**src/rtl/rom_responder_if.sv**
```systemverilog
// Bus bundle between the CPU-side instruction bus / backing memory and the
// ROM responder. The slave modport is the ROM's view; master is the
// environment (CPU plus memory) view.
interface rom_responder_if;
  logic       sync;
  logic       cm_rom;
  logic [3:0] bus_in;
  logic [3:0] bus_out;
  logic       bus_out_enable;
  logic [7:0] mem_addr;
  logic       mem_read;
  logic [7:0] mem_data;
  logic [2:0] phase;
  logic       synced;
  logic       sync_error;

  modport slave (
    input  sync, cm_rom, bus_in, mem_data,
    output bus_out, bus_out_enable, mem_addr, mem_read, phase, synced, sync_error
  );

  modport master (
    output sync, cm_rom, bus_in, mem_data,
    input  bus_out, bus_out_enable, mem_addr, mem_read, phase, synced, sync_error
  );
endinterface

```
**src/rtl/rom_responder.sv**
```systemverilog
// ROM endpoint of the 4-bit multiplexed instruction bus. Follows the
// 8-phase cycle (A1 A2 A3 M1 M2 X1 X2 X3) from SYNC, assembles the address
// over A1..A3, fetches the byte during A3 and returns OPR in M1, OPA in M2.
module rom_responder #(
  parameter logic [3:0] CHIP_ID      = 4'h0,
  parameter int         ADDR_LO_BITS = 8
) (
  input  logic          clock,
  input  logic          reset,
  rom_responder_if.slave bus
);

  localparam logic [2:0] PH_A1 = 3'd0;
  localparam logic [2:0] PH_A2 = 3'd1;
  localparam logic [2:0] PH_A3 = 3'd2;
  localparam logic [2:0] PH_M1 = 3'd3;
  localparam logic [2:0] PH_M2 = 3'd4;
  localparam logic [2:0] PH_X3 = 3'd7;

  logic [2:0]  phase_q;
  logic        synced_q;
  logic [11:0] addr_q;
  logic        selected_q;
  logic [3:0]  opa_q;
  logic        sync_error_q;

  logic        drive_ok;
  logic [ADDR_LO_BITS-1:0] byte_addr;

  // Phase tracking, SYNC checking, address capture and OPA holding register
  always_ff @(posedge clock) begin
    if (!reset) begin
      phase_q      <= PH_A1;
      synced_q     <= 1'b0;
      addr_q       <= 12'h000;
      selected_q   <= 1'b0;
      opa_q        <= 4'h0;
      sync_error_q <= 1'b0;
    end else begin
      sync_error_q <= 1'b0;

      // Phase counter: SYNC always forces A1; an expected X3 without SYNC drops lock
      if (bus.sync) begin
        phase_q  <= PH_A1;
        synced_q <= 1'b1;
        if (synced_q && phase_q != PH_X3) sync_error_q <= 1'b1;
      end else if (synced_q) begin
        if (phase_q == PH_X3) begin
          phase_q      <= PH_A1;
          synced_q     <= 1'b0;
          sync_error_q <= 1'b1;
        end else begin
          phase_q <= phase_q + 3'd1;
        end
      end else begin
        phase_q <= PH_A1;
      end

      if (synced_q) begin
        case (phase_q)
          PH_A1: addr_q[3:0] <= bus.bus_in;
          PH_A2: addr_q[7:4] <= bus.bus_in;
          PH_A3: begin
            addr_q[11:8] <= bus.bus_in;
            selected_q   <= (bus.bus_in == CHIP_ID) && bus.cm_rom;
          end
          PH_M1: if (selected_q) opa_q <= bus.mem_data[3:0];
          PH_M2: selected_q <= 1'b0;
          default: ;
        endcase
      end
    end
  end

  // The stored high nibble always equals CHIP_ID when selected is set; checking
  // it keeps the whole captured address part of the drive decision.
  assign drive_ok  = synced_q && selected_q && (addr_q[11:8] == CHIP_ID);
  assign byte_addr = addr_q[ADDR_LO_BITS-1:0];

  // Memory strobe and bus drive are combinational from the registered phase
  always_comb begin
    bus.mem_read       = synced_q && (phase_q == PH_A3);
    bus.mem_addr       = bus.mem_read ? byte_addr : 8'h00;
    bus.bus_out        = 4'h0;
    bus.bus_out_enable = 1'b0;
    if (drive_ok && phase_q == PH_M1) begin
      bus.bus_out        = bus.mem_data[7:4];
      bus.bus_out_enable = 1'b1;
    end else if (drive_ok && phase_q == PH_M2) begin
      bus.bus_out        = opa_q;
      bus.bus_out_enable = 1'b1;
    end
  end

  assign bus.phase      = phase_q;
  assign bus.synced     = synced_q;
  assign bus.sync_error = sync_error_q;

endmodule

```
**src/flat_wrapper.sv**
```systemverilog
// flat-port wrapper written by rule: the top's interface ports become plain ports
module rom_responder_flat 
#(
  parameter logic [3:0] CHIP_ID      = 4'h0,
  parameter int         ADDR_LO_BITS = 8
)
  (clock, reset, bus_sync, bus_cm_rom, bus_bus_in, bus_mem_data, bus_bus_out, bus_bus_out_enable, bus_mem_addr, bus_mem_read, bus_phase, bus_synced, bus_sync_error);
  rom_responder_if bus_i ();
  input  logic clock;
  input  logic reset;
  input wire logic [$bits(bus_i.sync)-1:0] bus_sync;
  input wire logic [$bits(bus_i.cm_rom)-1:0] bus_cm_rom;
  input wire logic [$bits(bus_i.bus_in)-1:0] bus_bus_in;
  input wire logic [$bits(bus_i.mem_data)-1:0] bus_mem_data;
  output wire logic [$bits(bus_i.bus_out)-1:0] bus_bus_out;
  output wire logic [$bits(bus_i.bus_out_enable)-1:0] bus_bus_out_enable;
  output wire logic [$bits(bus_i.mem_addr)-1:0] bus_mem_addr;
  output wire logic [$bits(bus_i.mem_read)-1:0] bus_mem_read;
  output wire logic [$bits(bus_i.phase)-1:0] bus_phase;
  output wire logic [$bits(bus_i.synced)-1:0] bus_synced;
  output wire logic [$bits(bus_i.sync_error)-1:0] bus_sync_error;
  assign bus_i.sync = bus_sync;
  assign bus_i.cm_rom = bus_cm_rom;
  assign bus_i.bus_in = bus_bus_in;
  assign bus_i.mem_data = bus_mem_data;
  assign bus_bus_out = bus_i.bus_out;
  assign bus_bus_out_enable = bus_i.bus_out_enable;
  assign bus_mem_addr = bus_i.mem_addr;
  assign bus_mem_read = bus_i.mem_read;
  assign bus_phase = bus_i.phase;
  assign bus_synced = bus_i.synced;
  assign bus_sync_error = bus_i.sync_error;
  rom_responder #(.CHIP_ID(CHIP_ID), .ADDR_LO_BITS(ADDR_LO_BITS)) u_core (.clock(clock), .reset(reset), .bus(bus_i));
endmodule
```
**config.mk**
```make
export PLATFORM = ihp-sg13g2
export DESIGN_NAME = rom_responder_flat
export DESIGN_NICKNAME = d
export VERILOG_FILES = /design/src/rtl/rom_responder_if.sv /design/src/rtl/rom_responder.sv /design/src/flat_wrapper.sv
export SDC_FILE = /design/constraint.sdc
export NUM_CORES = 1
export LEC_CHECK = 0
export ABC_CLOCK_PERIOD_IN_PS = 950
export BUFFER_PORTS_ARGS = -buffer_cell sg13g2_buf_4
export CAP_MARGIN = 20
export CORE_UTILIZATION = 30
export CTS_CLUSTER_SIZE = 4
export DETAILED_ROUTE_END_ITERATION = 10
export PLACE_DENSITY = 0.61
export SETUP_SLACK_MARGIN = 0.1
export SYNTH_ARGS = -nofsm -noshare
export SYNTH_HDL_FRONTEND = slang
export SYNTH_SLANG_ARGS = --single-unit
```
**constraint.sdc**
```tcl
create_clock -name clock -period 0.95 [get_ports clock]
set_clock_uncertainty 0.1 [all_clocks]
set_input_delay 0.1425 -clock clock [delete_from_list [all_inputs] [get_ports clock]]
set_output_delay 0.1425 -clock clock [all_outputs]
set_load 0.05 [all_outputs]
```
==> results of run 1 <==
## Yosys cell counts
master    count  area (um2)
nand2_1       5        36.3
nand3b_1      2        25.4
nand3_1      17         154
a21oi_1      21         191
nor2_1        2        14.5
inv_1         5        27.2
nand2b_1      4        36.3
buf_4         2        29.0
nor2b_1       4        36.3
buf_1         2        14.5
tiehi         1        7.26
nor2_2        3        32.7
and2_1       16         145
mux2_1        4        72.6
dfrbpq_1     22        1080
xor2_1        1        14.5
xnor2_1       1        14.5
o21ai_1      12         109
buf_16        1        45.4
or2_1         5        45.4
nor4_1        2        21.8
buf_2         2        18.1
a21o_1        1        12.7
and3_1        2        25.4
## cell families (layout without fill, tap and decap cells)
group                     count (synthesis)  count (layout)  synth area share, %
DFF                                      22              22                 48.8
AOI/OAI and AO/OA                        34              34                 14.1
xor gates and xnor gates                  2               2                 1.32
buffers and inverters                    12              90                 6.09
muxes                                     4               4                 3.29
other                                     1              22                0.329
and+or+nand+nor                          62              62                 26.0
## sequential cells by signal, indices dropped and copies added (netlist names)
register / count
u_core.bus.synced: 1
u_core.bus.sync_error: 1
u_core.opa_q: 4
u_core.addr_q: 12
u_core.selected_q: 1
u_core.bus.phase: 3
## worst max-delay path: stages, from the launching register on
cell      delay, ns
dfrbpq_2       0.23
nand2b_1       0.09
nor2_2         0.11
buf_8          0.11
and2_2         0.11
buf_8          0.09
## repair_timing
action                     in CTS  in global routing
setup buffers                  11                  9
gates resized for setup        31                 30
setup endpoints to repair      37                 40
cloned                          0                  0
pin swaps                       9                 27
hold endpoints to repair        0                  1
hold buffers                    0                  1
## final cells by class
cell class | count | area [um2] | area share (%)
timing repair buffer | 77 | 1280 | 34.3
multi-input combinational | 102 | 1100 | 29.4
clock buffer | 6 | 79.8 | 2.13
sequential | 22 | 1090 | 29.0
inverter | 5 | 27.2 | 0.727
tie | 22 | 160 | 4.26
clock inverter | 2 | 10.9 | 0.291
## layer usage
metal | wire [um] | global-route usage, %
Metal3 | 1930 | 6.69
Metal2 | 2880 | 11.3
Metal5 | 0 | 0
Metal4 | 65 | 0
## stage by stage
step                      area [um2]  cells
final                           3740    236
after floorplan                 2430    158
after global routing            3740    236
after CTS                       3430    226
after global placement          3010    207
after detailed placement        3010    207
## power groups by stage
stage / logic, W / clock network, W / registers [W]
6_report: 0.000192 / 0.000420 / 0.00128
5_1_grt: 0.000205 / 0.000469 / 0.00128
4_1_cts: 0.000155 / 0.000431 / 0.00128
3_5_place_dp: 0.000137 / 0 / 0.00130
3_3_place_gp: 0.000136 / 0 / 0.00130
2_1_floorplan: 0.0000612 / 0 / 0.00130
## worst paths after layout
path                                                          to  cells past startpoint                           start  slack [ns]
worst min register to register     u_core.addr_q[7]$_SDFFE_PN0P_                      2   u_core.addr_q[7]$_SDFFE_PN0P_        0.20
worst max-delay path                             bus_mem_addr[5]                      5    u_core.bus.synced$_SDFF_PN0_       -0.22
worst min-delay path            u_core.bus.sync_error$_SDFF_PN0_                      2                           reset        0.03
worst max register to register      u_core.opa_q[0]$_SDFFE_PN0P_                      6  u_core.bus.phase[1]$_SDFF_PP0_       -0.13
==> flow_summary.yaml, run 1 <==
cells_and_area:
  antenna_cells: 0
  drive_above_1_share_pct: 40.7
  mostFrequentLayoutCells: "buf_8, buf_4, tiehi"
  fill_cells: 402
  postLayoutCoreUtil_pct: 52.7
  final_common_cell: "buf_8"
  syn_to_final_growth_pct: 69.7
  finalNetCount: 251
pwr:
  power_frac_comb_pct: 10.2
  p_clk_share_pct: 22.2
  p_seq_share_pct: 67.6
  switching_share_pct: 15.9
  p_per_area_nw_per_um2: 506
  p_leak_nw: 247
  finalPower_w: 0.00189
  p_int_w: 0.00159
  ir_worst_vdd_mv: 4.22
  p_switching_w: 0.000302
timing:
  drv_fanout: 0
  clock.fmax_mhz: 857
  fin_crit_sh_pct: 123
  finalMaxSlewViolations: 0
  worst_pin_slew_ns: 0.183
  period_minus_slack_ns: 1.17
  holdWs_ns: 0.0293
  setup-violations-final: 34
  rsz0062_at_grt: "true"
  fin_setup_tns_ns: -4.28
  hold_viol_final: 0
  worst_slack_ns: -0.217
  relSlewSlack_pct: 92.7
floorplanning:
  die_x_um: 121
  nWellTaps: 0
  row_count: 22
  die_area_um2: 14600
  start_util_pct: 31.1
  core_um2: 7110
  ioPinCount: 35
  die_y_um: 121
detailed_routing:
  drt_iter0_drc: 55
  ant_nets: 0
  num_vias: 1182
  drc: 0
  viasPerCell: 5.01
  wl_um: 4880
  drt-wirelength-per-cell_um: 20.7
  drt_first_pass_iters: 4
job:
  maxCapViolCount: 0
status:
  violations: "negative setup slack"
  outcome: "complete, but fails checks"
min_path:
  min_path_type: "primary input to flip-flop"
global_route:
  grt-ovfl-total: 0
  grt_max_degree: 9
  antenna_found_initial: 0
  grt.total_usage_pct: 4.36
  grt_pass1_vias: 1176
  grt_pass1_wl_um: 6980
logic_synthesis:
  syn_area_um2: 2210
  ys_types: 24
  ys_seq_area_share_pct: 48.8
  post_synth.cell_area_avg_um2: 16.1
  netlist_instances: 137
  synth_warnings: 1
  ys_seq_elements: 22
worst_setup_path:
  startpoint_type: "flip-flop"
  crit_fanout: 8
  crit_arrival_ns: 0.92
  worstPathRequired_ns: 0.71
  critPathKind: "flip-flop to output port"
  endpoint_kind: "output port"
place:
  hpwlAfterDp_um: 3540
  place_worst_setup_slack_ns: -0.0270
  gp_congestion: 0.448
  numPortBuffers: 34
cts:
  cts-root-buf: "buf_4"
  cts_tree: "built"
  path_clk_slew_ns: 0.05
  cts.sinks: 22
  cts_max_path_buffers: 2
  htree_levels: 2
  numCtsBuffers: 5
  insertion_delay_ns: 0.19
Power figures use the tool's default switching activity.
==> run 2: changes to the inputs <==
Settings changed: CORE_UTILIZATION 30 to 41, PLACE_DENSITY 0.61 to 0.76, SKIP_CTS_REPAIR_TIMING from default to 1.
==> run 2 against run 1 <==
Compared with the run above:
- the flow still finishes with violations (negative setup slack)
- non-clock buffer count fell by 6
- combinational power decreased by 17%
- maximum frequency decreased by 0.84%
==> flow_summary.yaml, run 2 (same netlist as run 1, synthesis figures left out) <==
cells_and_area:
  drive_above_1_share_pct: 36.2
  mostFrequentLayoutCells: "buf_4, buf_8, tiehi"
  largest_register_ffs: 12
  fill_cells: 255
  postLayoutCoreUtil_pct: 66.8
  largest_register: "u_core.addr_q"
  antenna_cells: 0
  finalNetCount: 245
  final_area_um2: 3500
  syn_to_final_growth_pct: 58.6
  fin_cells: 229
global_route:
  grt_pass1_vias: 1124
  grt-ovfl-total: 0
  grt_max_degree: 9
  antenna_found_initial: 0
  grt.total_usage_pct: 5.37
  grt_pass1_wl_um: 7070
detailed_routing:
  drt-metal2-wl_um: 2880
  drt-wirelength-per-cell_um: 20.5
  ant_nets: 0
  num_vias: 1210
  viasPerCell: 5.28
  drc: 0
  wl_metal4_um: 156
  drt_first_pass_iters: 4
  wl_um: 4690
  metal3RoutedLength_um: 1650
  drt_iter0_drc: 76
pwr:
  p_switching_w: 0.000281
  ir_worst_vdd_mv: 4.21
  switching_share_pct: 15.3
  p_int_w: 0.00155
  p_seq_share_pct: 69.7
  p_clk_share_pct: 21.6
  p_leak_nw: 142
  power_frac_comb_pct: 8.7
  p_per_area_nw_per_um2: 525
timing:
  hold_viol_final: 0
  drv_fanout: 0
  clock.fmax_mhz: 849
  period_minus_slack_ns: 1.18
  fin_crit_sh_pct: 124
  finalMaxSlewViolations: 0
  worst_slack_ns: -0.227
  rsz0062_at_grt: "true"
  setup-violations-final: 33
  worst_pin_slew_ns: 0.173
  relSlewSlack_pct: 93.1
worst_setup_path:
  crit_arrival_ns: 0.93
  r2r_slack_ns: -0.17
  cp_common_cell: "buf_8"
  startpoint: "u_core.bus.phase[0]$_SDFF_PP0_"
  cp-endpoint: "bus_mem_addr[0]"
  cpMaxStageDelayCell: "dfrbpq_2"
  r2r-end: "u_core.addr_q[0]$_SDFFE_PN0P_"
  r2r-start: "u_core.bus.phase[1]$_SDFF_PP0_"
  crit_fanout: 8
  worst-path-buf-inv: 2
  crit_chain: "nand2b_2 -> nor2_2 -> buf_8 -> and2_2 -> buf_8"
  cp_top_family: "simple AND/OR/NAND/NOR gates"
  endpoint_kind: "output port"
  startpoint_type: "flip-flop"
  r2r_cells: 8
  worstPathRequired_ns: 0.71
  critPathKind: "flip-flop to output port"
  max_stage_delay_ns: 0.21
  crit_cells: 5
floorplanning:
  die_x_um: 108
  start_util_pct: 42.1
  row_count: 19
  nWellTaps: 0
  die_area_um2: 11700
  core_um2: 5240
  ioPinCount: 35
  die_y_um: 108
place:
  place_worst_setup_slack_ns: -0.0665
  placed_cell_area_um2: 3030
  gp_congestion: 0.474
  numPortBuffers: 34
  dp_cells: 210
  hpwlAfterDp_um: 3700
cts:
  numCtsBuffers: 5
  cts_tree: "built"
  cts.sinks: 22
  insertion_delay_ns: 0.19
  cts-root-buf: "buf_4"
  cts_max_path_buffers: 2
  htree_levels: 2
  path_clk_slew_ns: 0.04
min_path:
  min_path_cells: 3
  min_path_type: "primary input to flip-flop"
status:
  outcome: "complete, but fails checks"
  violations: "negative setup slack"
job:
  maxCapViolCount: 0
## run 2: area by class of cell
cell class / instances / area [um2] / area share, %
clock inverters: 2 / 10.9 / 0.311
tie cells: 22 / 160 / 4.56
repair buffers: 71 / 1080 / 30.9
clock buffers: 5 / 72.6 / 2.07
flip-flops and latches: 22 / 1090 / 31.0
inverters: 5 / 27.2 / 0.778
multi-input cells: 102 / 1060 / 30.3
## run 2: layer usage
metal   track usage [%]  up-vias  part of all wire, %
Metal5                0        -                    0
Metal2             15.8      527                   61
Metal1                -      647                    -
Metal3             6.95       36                   35
Metal4                0        0                  3.3
## run 2: metrics by stage
step | power [W] | hold WS [ns] | setup TNS (ns)
after CTS | 0.00182 | 0.0203 | -3.55
final | 0.00184 | 0.0238 | -4.15
after detailed placement | 0.00143 | 0.202 | -0.408
after global placement | 0.00143 | 0.194 | -0.175
after global routing | 0.00189 | 0.0174 | -6.09
after floorplan | 0.00137 | 0.137 | -5.44
## run 2: tightest hold or removal path: stages
cell     delay, ns
buf_4         0.06
a21oi_1       0.05
nor2_1        0.03
## run 2: how the worst min path moves through the flow
stage                                   start                             end  slack (ns)
6_report                             bus_sync    u_core.bus.synced$_SDFF_PN0_        0.02
5_1_grt                              bus_sync    u_core.bus.synced$_SDFF_PN0_        0.02
4_1_cts                              bus_sync    u_core.bus.synced$_SDFF_PN0_        0.02
3_5_place_dp    u_core.addr_q[7]$_SDFFE_PN0P_   u_core.addr_q[7]$_SDFFE_PN0P_        0.20
3_3_place_gp   u_core.addr_q[10]$_SDFFE_PN0P_  u_core.addr_q[10]$_SDFFE_PN0P_        0.19
2_1_floorplan                        bus_sync    u_core.bus.synced$_SDFF_PN0_        0.14
## run 2: power groups by stage
stage	Combinational [W]	Clock (W)	Sequential (W)
final	0.000160	0.000396	0.00128
after global routing	0.000173	0.000437	0.00128
after CTS	0.000137	0.000406	0.00128
after detailed placement	0.000136	0	0.00130
after global placement	0.000134	0	0.00129
after floorplan	0.0000612	0	0.00130
